[config.mk]
export PLATFORM = ihp-sg13g2
export DESIGN_NAME = matriz_scan_capture
export DESIGN_NICKNAME = d
export VERILOG_FILES = /design/src/rtl/matriz_scan_capture.sv
export SDC_FILE = /design/constraint.sdc
export NUM_CORES = 1
export LEC_CHECK = 0
export BUFFER_PORTS_ARGS = -buffer_cell sg13g2_buf_2
export CORE_ASPECT_RATIO = 1.2
export CORE_MARGIN = 22
export CORE_UTILIZATION = 49
export DETAILED_ROUTE_END_ITERATION = 10
export HOLD_SLACK_MARGIN = 0.12
export PLACE_DENSITY = 0.74
export SKIP_CTS_REPAIR_TIMING = 1
export SYNTH_ARGS = -nofsm -noshare
export SYNTH_HDL_FRONTEND = slang
export SYNTH_SLANG_ARGS = --single-unit
[constraint.sdc]
create_clock -name clk -period 1.46 [get_ports clk]
set_input_delay 0.073 -clock clk [delete_from_list [all_inputs] [get_ports clk]]
set_output_delay 0.073 -clock clk [all_outputs]
set_load 0.02 [all_outputs]
[src/rtl/matriz_scan_capture.sv]
// Receive side of the column-scanned LED matrix: rebuilds the five column bitmaps
// from the row lines and one-hot column strobes, publishing only complete in-order frames.
//
// state    | meaning
// EXPECT_0 | waiting for column 0 (start of frame)
// EXPECT_1 | column 0 stored, waiting for column 1
// EXPECT_2 | columns 0..1 stored, waiting for column 2
// EXPECT_3 | columns 0..2 stored, waiting for column 3
// EXPECT_4 | columns 0..3 stored, column 4 completes the frame
module matriz_scan_capture #(
    parameter int STABLE_CYCLES = 2,
    parameter int CNT_W         = 4
) (
    input  logic       clk,
    input  logic       reset,
    input  logic       enable,
    input  logic [6:0] linhas,
    input  logic [4:0] colunas,
    output logic [6:0] mapa0,
    output logic [6:0] mapa1,
    output logic [6:0] mapa2,
    output logic [6:0] mapa3,
    output logic [6:0] mapa4,
    output logic       frame_valid,
    output logic       seq_error,
    output logic [7:0] frame_count
);

    typedef enum logic [2:0] {
        EXPECT_0 = 3'd0,
        EXPECT_1 = 3'd1,
        EXPECT_2 = 3'd2,
        EXPECT_3 = 3'd3,
        EXPECT_4 = 3'd4
    } state_t;

    localparam logic [CNT_W-1:0] STABLE = CNT_W'(STABLE_CYCLES);

    state_t           state_q, state_d;
    logic [4:0]       last_col_q;
    logic [CNT_W-1:0] cnt_q, cnt_d;
    logic [3:0][6:0]  shadow_q, shadow_d;
    logic [4:0][6:0]  mapa_q, mapa_d;
    logic             frame_valid_q, frame_valid_d;
    logic             seq_error_q, seq_error_d;
    logic [7:0]       frame_count_q, frame_count_d;

    logic       one_hot;
    logic       multi_hot;
    logic       same_col;
    logic       capture;
    logic [2:0] col_idx;

    assign one_hot   = (colunas != 5'd0) && ((colunas & (colunas - 5'd1)) == 5'd0);
    assign multi_hot = (colunas != 5'd0) && !one_hot;
    assign same_col  = (colunas == last_col_q);

    always_comb begin
        col_idx = 3'd0;
        for (int i = 0; i < 5; i++) begin
            if (colunas[i]) col_idx = 3'(i);
        end
    end

    // Capture fires only on the edge the dwell first reaches STABLE, never again while held.
    always_comb begin
        cnt_d   = '0;
        capture = 1'b0;
        if (enable && one_hot) begin
            if (same_col) cnt_d = (cnt_q >= STABLE) ? cnt_q : cnt_q + CNT_W'(1);
            else          cnt_d = CNT_W'(1);
            capture = (cnt_d == STABLE) && !(same_col && (cnt_q == STABLE));
        end
    end

    always_comb begin
        state_d       = state_q;
        shadow_d      = shadow_q;
        mapa_d        = mapa_q;
        frame_valid_d = 1'b0;
        seq_error_d   = 1'b0;
        frame_count_d = frame_count_q;
        if (!enable) begin
            state_d = EXPECT_0;
        end else if (multi_hot) begin
            state_d     = EXPECT_0;
            seq_error_d = !same_col;
        end else if (capture) begin
            if (col_idx == state_q) begin
                if (state_q == EXPECT_4) begin
                    mapa_d[3:0]   = shadow_q;
                    mapa_d[4]     = linhas;
                    frame_valid_d = 1'b1;
                    frame_count_d = frame_count_q + 8'd1;
                    state_d       = EXPECT_0;
                end else begin
                    shadow_d[col_idx[1:0]] = linhas;
                    state_d                = state_t'(state_q + 3'd1);
                end
            end else if (col_idx == 3'd0) begin
                shadow_d[0] = linhas;
                state_d     = EXPECT_1;
                seq_error_d = 1'b1;
            end else begin
                state_d     = EXPECT_0;
                seq_error_d = 1'b1;
            end
        end
    end

    always_ff @(posedge clk) begin
        if (reset) begin
            state_q       <= EXPECT_0;
            last_col_q    <= '0;
            cnt_q         <= '0;
            shadow_q      <= '0;
            mapa_q        <= '0;
            frame_valid_q <= 1'b0;
            seq_error_q   <= 1'b0;
            frame_count_q <= '0;
        end else begin
            state_q       <= state_d;
            last_col_q    <= colunas;
            cnt_q         <= cnt_d;
            shadow_q      <= shadow_d;
            mapa_q        <= mapa_d;
            frame_valid_q <= frame_valid_d;
            seq_error_q   <= seq_error_d;
            frame_count_q <= frame_count_d;
        end
    end

    assign mapa0       = mapa_q[0];
    assign mapa1       = mapa_q[1];
    assign mapa2       = mapa_q[2];
    assign mapa3       = mapa_q[3];
    assign mapa4       = mapa_q[4];
    assign frame_valid = frame_valid_q;
    assign seq_error   = seq_error_q;
    assign frame_count = frame_count_q;

endmodule

==> results of run 1 <==
==> registers in the layout, indices dropped and copies added, names as in the netlist <==
name         flops
mapa3            7
frame_count      8
seq_error        1
state_q          3
mapa4            7
mapa1            7
frame_valid      1
last_col_q       5
mapa2            7
mapa0            7
cnt_q            4
shadow_q        28
==> worst max-delay path by stage <==
stage | to | slack (ns) | depth (start not counted)
5_1_grt | shadow_q[26] | -0.04 | 8
3_3_place_gp | mapa0[6] | 0.03 | 11
2_1_floorplan | mapa0[0] | 0.09 | 8
6_report | shadow_q[26] | 0.04 | 7
4_1_cts | shadow_q[26] | -0.01 | 8
3_5_place_dp | mapa4[6] | -0.005 | 10
==> routing by layer <==
layer | wire length, µm | part of all wire
Metal5 | 0 | 0
Metal4 | 561 | 0.040
Metal3 | 5439 | 0.39
Metal2 | 8016 | 0.57
==> power by group through the flow <==
stage | registers [mW] | clock network, mW | logic, mW
2_1_floorplan | 3.19 | 0 | 0.103
4_1_cts | 3.16 | 1.48 | 0.155
3_3_place_gp | 3.19 | 0 | 0.151
5_1_grt | 3.16 | 1.57 | 0.209
6_report | 3.16 | 1.45 | 0.188
3_5_place_dp | 3.19 | 0 | 0.153
==> logic make-up after synthesis <==
group | Yosys count
muxes | 34
other | 1
DFF | 85
and+or+nand+nor | 197
buffers and inverters | 33
xor gates and xnor gates | 10
AOI/OAI and AO/OA | 52
==> worst max-delay path: stages, from the launching register on <==
cell      delay [ns]
dfrbpq_2        0.19
nor3_2          0.12
nand3_1         0.13
nor4_1          0.18
and4_2          0.25
nand4_1         0.14
buf_4           0.14
mux2_1          0.15
==> cells in the final DEF, fill, tap and decap left out, types with 6 or more instances in the layout <==
| cell type | Yosys | final |
|---|---|---|
| buf_8 | 5 | 17 |
| dlygate4sd3_1 | 0 | 15 |
| nand4_1 | 7 | 7 |
| inv_1 | 6 | 17 |
| tiehi | 1 | 85 |
| a21oi_1 | 10 | 7 |
| buf_2 | 1 | 69 |
| nor3_1 | 6 | 6 |
| nand3_1 | 10 | 10 |
| nand2b_1 | 8 | 8 |
| a21oi_2 | 31 | 34 |
| mux2_1 | 34 | 34 |
| nor2_1 | 21 | 21 |
| buf_4 | 6 | 7 |
| dfrbpq_1 | 85 | 81 |
| buf_1 | 12 | 40 |
| nand2_2 | 30 | 35 |
| nor2b_1 | 49 | 49 |
| nand2_1 | 47 | 42 |
| o21ai_1 | 7 | 7 |
| xnor2_1 | 7 | 7 |
==> stage by stage <==
| stage | utilization | hold WS, ns | setup TNS, ns | setup slack [ns] |
|---|---|---|---|---|
| floorplan | - | 0.1631 | 0 | 0.08610 |
| global placement | 0.5789 | 0.2561 | 0 | 0.02880 |
| detailed placement | 0.5789 | 0.2549 | -0.004570 | -0.004570 |
| CTS | 0.6078 | -0.1113 | -0.01810 | -0.01458 |
| global route | 0.6366 | 0.1463 | -0.7710 | -0.04157 |
| finish | 0.6366 | 0.1193 | 0 | 0.03747 |
==> cell type report <==
cell class	instances	area, µm²
inverter	6	32.66
timing repair buffer	135	1453
fill	791	5697
clock buffer	17	391.9
clock inverter	11	59.88
sequential	85	4171
tie	85	616.9
multi-input combinational	293	3253
==> metrics.md, run 1 <==
| Metric | Value |
|---|---|
| Skew-Pair Late Insertion Delay | `0.34 ns` |
| Clock transition at path regs | `0.04 ns` |
| Share of cells above drive strength 1 | `0.2769` |
| Sequential area share after synthesis | `0.5299` |
| Top post-synthesis cells by count | `dfrbpq_1 (85), nor2b_1 (49), nand2_1 (47)` |
| Crit Path Category | `flip-flop to flip-flop` |
| Failing checks | `max-fanout violations` |
| Sw frac | `0.1492` |
| Cell Int Power | `4.079 mW` |
| Simple-gate share of the synthesized area | `0.2288` |
| R2R cell count | `7` |
| Xor and xnor area share after synthesis | `0.01847` |
| Worst Hold Class | `input port to flip-flop` |
| Largest family of logic cells by synthesized area | `simple AND/OR/NAND/NOR gates` |
| Max Slew Vio Count | `0` |
| PwrDens | `480.5 nW/µm²` |
| Max-cap violation count | `0` |
| Largest net degree at the start of global routing | `17` |
| Post-Synthesis Cells | `412` |
| Top cell type's share of synthesized area | `0.5299` |
| Endpoint, Worst Hold | `frame_count[2]` |
| Ys flop type | `dfrbpq_1` |
| Vias per std cell | `5.297` |
| CP Max Fanout | `7` |
| Most common cell in the netlist | `dfrbpq_1` |
| Drt first-iter violations | `175` |
| Layout Nets | `638` |
| FMAX | `703.0 MHz` |
| Final hold vios | `0` |
| Top Ports | `60` |
| Global-route Metal3 utilization | `0.09343` |
| Placed cell areas | `9076 µm²` |
| Least-Margin Pin Slew | `0.4257 ns` |
| Net Sw Power | `0.7156 mW` |
| Hold path depth | `3` |
| Reg-to-reg startpoint | `cnt_q[3]` |
| H-tree Lvls | `4` |
| Synthesized area | `7858 µm²` |
| Final setup fails | `0` |
| All-Layer GR Usage | `0.06646` |
| GRT overflow | `0` |
| DRT antenna net count | `0` |
| R2r endpoint | `shadow_q[26]` |
| Multiplexer area fraction after synthesis | `0.07850` |
| Reg-to-reg setup timing slack | `0.04 ns` |
| Setup crit start kind | `flip-flop` |
| Combinational fraction of design power | `0.039` |
| Complex-gate fraction of the synthesized area | `0.08358` |
| CTS buffer count | `17` |
| Die Area | `29,160 µm²` |
| Post-synth top area cell | `dfrbpq_1` |
| CTS Sinks | `85` |
| Layout Skew | `0.003600 ns` |
| Rel. slew slack | `0.8302` |
| Routed len/inst | `22.18 µm` |
| Layout area overhead | `26.99%` |
| Status | `finished with violations` |
| TAP cells | `0` |
| Hold wc startpoint | `reset` |
| Synth top area cells | `dfrbpq_1 (53%), mux2_1 (7.9%), a21oi_2 (5.7%)` |
| Layer with the highest usage | `Metal2` |
| First-pass DRT Iterations | `4` |
| First-pass GRT wire length | `21.65 mm` |
| Vias | `3,348` |
| CP required | `1.67 ns` |
| Crit. End Element | `flip-flop` |
| Vias in the first global route | `3,352` |
| Crit path DAT | `1.64 ns` |
| Library cells used by synthesis | `35` |
| IR drop worst, VDD | `8.030 mV` |
| Fin area | `9979 µm²` |
| Initial antenna violation count | `0` |
| CTS tree | `built` |
| RSZ-0062 raised after global routing | `yes` |
| Core Rows | `36` |
| DRC | `0` |
| Min cycle time layout | `1.423 ns` |
| Buffers on Ports | `59` |
| Period utilization | `0.9743` |
| Die height | `182.7 µm` |
| Die width | `159.6 µm` |
| Dpl hpwl | `10.95 mm` |
| Flop pwr share | `0.659` |
| Fin cells | `632` |
| Clock network fraction of total power | `0.302` |
| Clock buffer depth | `2` |
| Starting Density | `0.5013` |
| Leak pwr | `418.1 nW` |
| Metal4 Track Usage GR | `0.002820` |
| Placed Cells | `583` |
| Total power | `4.795 mW` |
| Max-fanout violation count | `1` |
| Ant diodes | `0` |
| Syn avg cell area | `19.07 µm²` |
| Placer Congestion | `0.5044` |
| Core Area | `15,680 µm²` |
| Number of synthesis warnings | `1` |
| Synthesized flop and latch total | `85` |
| Final WL | `14.02 mm` |
| GR Util Metal2 | `0.1809` |
| Crit path from | `cnt_q[3]` |
| Root Buffer | `buf_4` |
Power figures use the tool's default switching activity.
==> run 2, diff against run 1 <==
--- a/config.mk
+++ b/config.mk
@@ -6,12 +6,12 @@
 export NUM_CORES = 1
 export LEC_CHECK = 0
 export BUFFER_PORTS_ARGS = -buffer_cell sg13g2_buf_2
-export CORE_ASPECT_RATIO = 1.2
 export CORE_MARGIN = 22
 export CORE_UTILIZATION = 49
 export DETAILED_ROUTE_END_ITERATION = 10
 export HOLD_SLACK_MARGIN = 0.12
 export PLACE_DENSITY = 0.74
+export REMOVE_ABC_BUFFERS = 1
 export SKIP_CTS_REPAIR_TIMING = 1
 export SYNTH_ARGS = -nofsm -noshare
 export SYNTH_HDL_FRONTEND = slang
==> run 2 against run 1 <==
The run ends with max-fanout violations, negative setup slack unresolved. Register-to-register slack got worse by 0.05 ns. Via count decreased by 2.1%. Core utilization increased by 1.2 points. Die area decreased by 0.16%. Sequential power about the same. Wire length about the same. Sequential cell count unchanged. Clock-buffer cell count unchanged. Global-route usage decreased by 0.14 points. Non-clock buffer count increased by 10. Cell area increased by 2.3%. Largest cell class unchanged. Highest routed layer unchanged.
==> metrics.md, run 2 (synthesis results as in run 1) <==
| Metric | Value |
|---|---|
| RSZ-0062 raised after global routing | `yes` |
| Most frequent cells in the layout | `tiehi (85), dfrbpq_1 (82), buf_2 (69)` |
| CTS buffer count | `17` |
| FMAX | `680.3 MHz` |
| Crit path DAT | `1.68 ns` |
| PnR worst setup slack | `-0.009881 ns` |
| Placed Cells | `588` |
| Layout Nets | `648` |
| Drt first-iter violations | `142` |
| Failing checks | `max-fanout violations, negative setup slack` |
| Die height | `170.6 µm` |
| H-tree Lvls | `4` |
| Core Rows | `33` |
| IR drop worst, VDD | `27.64 mV` |
| Clock buffer depth | `2` |
| DRT antenna net count | `0` |
| Routed len/inst | `21.82 µm` |
| Fin cells | `642` |
| Metal2 Routed Length | `8.109 mm` |
| Routed Metal4 length | `161 µm` |
| Initial antenna violation count | `0` |
| Vias | `3,279` |
| Core Area | `15,750 µm²` |
| DRC | `0` |
| Worst Hold Class | `input port to flip-flop` |
| Setup TNS | `-0.08920 ns` |
| Crit Path Category | `flip-flop to flip-flop` |
| CTS Sinks | `85` |
| Die Area | `29,120 µm²` |
| Metal3 WL post-DR | `5.736 mm` |
| Layout Skew | `0.004420 ns` |
| Final WL | `14.01 mm` |
| Root Buffer | `buf_4` |
| Vias in the first global route | `3,445` |
| Top Ports | `60` |
| Reg with most FFs | `shadow_q` |
| Share of cells above drive strength 1 | `0.2913` |
| Skew-Pair Late Insertion Delay | `0.33 ns` |
| CP required | `1.67 ns` |
| Total power | `4.803 mW` |
| Placed cell areas | `9168 µm²` |
| Vias per std cell | `5.107` |
| CTS tree | `built` |
| Rel. slew slack | `0.8658` |
| CP Max Fanout | `8` |
| Status | `finished with violations` |
| Dpl hpwl | `10.54 mm` |
| Final hold vios | `0` |
| Largest net degree at the start of global routing | `17` |
| GRT overflow | `0` |
| First-pass DRT Iterations | `4` |
| Placer Congestion | `0.5058` |
| Least-Margin Pin Slew | `0.3364 ns` |
| Max Slew Vio Count | `0` |
| First-pass GRT wire length | `21.66 mm` |
| Fin area | `10,210 µm²` |
| Crit. End Element | `flip-flop` |
| Layout area overhead | `29.92%` |
| Leading cell type in the layout, fill and taps excluded | `tiehi` |
| TAP cells | `0` |
| Clock transition at path regs | `0.04 ns` |
| Number of flip-flops in the largest register | `28` |
| Max-cap violation count | `0` |
| Starting Density | `0.4990` |
| Max-fanout violation count | `1` |
| Min cycle time layout | `1.470 ns` |
| Ant diodes | `0` |
| Period utilization | `1.007` |
| Fill cells | `794` |
| Setup crit start kind | `flip-flop` |
| Buffers on Ports | `59` |
| PwrDens | `470.5 nW/µm²` |
| Leak pwr | `409.1 nW` |
| All-Layer GR Usage | `0.06507` |
| Final setup fails | `20` |
| Die width | `170.6 µm` |
[run 2: cell count changes in the layout (fill, tap and decap cells not counted), moves of 2 or more]
cell and delta:
a21oi_1 -2, a21oi_2 +2, buf_1 +5, buf_4 -4
buf_8 +10, nand2_1 -3, nand2_2 +3
[run 2: through the flow]
stage / utilization / hold WS (ns) / setup slack (ns)
after floorplan: - / 0.1229 / -0.5845
after global placement: 0.5822 / 0.2532 / -0.03130
after detailed placement: 0.5822 / 0.2548 / -0.1250
after CTS: 0.6109 / -0.09594 / -0.1040
after global routing: 0.6483 / 0.1282 / -0.1106
final: 0.6483 / 0.1368 / -0.009881
[run 2: worst paths after layout]
check,slack [ns],from,cells past startpoint,endpoint
max,-0.01,cnt_q[1],9,mapa1[3]
min,0.14,colunas[4],4,last_col_q[4]
max reg2reg,-0.01,cnt_q[1],9,mapa1[3]
min reg2reg,0.29,cnt_q[2],1,cnt_q[2]
[run 2: cell type report]
class | count | area [µm²] | share of cell area
Clock buffer | 17 | 391.9 | 0.03839
Clock inverter | 11 | 59.88 | 0.005865
Inverter | 6 | 32.66 | 0.003199
Multi-Input combinational cell | 293 | 3288 | 0.3220
Sequential cell | 85 | 4169 | 0.4084
Tie cell | 85 | 616.9 | 0.06042
Timing Repair Buffer | 145 | 1651 | 0.1617
[run 2: power by group]
part,total (mW),internal [mW],switching (mW)
clock,1.46,0.849,0.613
combinational,0.183,0.0727,0.110
sequential,3.16,3.16,0.00232
[run 2: layer usage]
metal | vias up | global-route usage | share of wire
Metal3 | 30 | 0.09709 | 0.41
Metal4 | 0 | 0.0006285 | 0.011
Metal1 | 1816 | - | -
Metal5 | - | 0 | 0
Metal2 | 1433 | 0.1716 | 0.58
[run 2: worst max-delay path, stage by stage, from the launching register on]
cell	delay (ns)
dfrbpq_2	0.20
nor3_2	0.12
nand3_1	0.11
buf_2	0.11
nor4_2	0.23
and4_2	0.27
buf_8	0.11
buf_2	0.09
nand2_2	0.05
a21oi_2	0.06
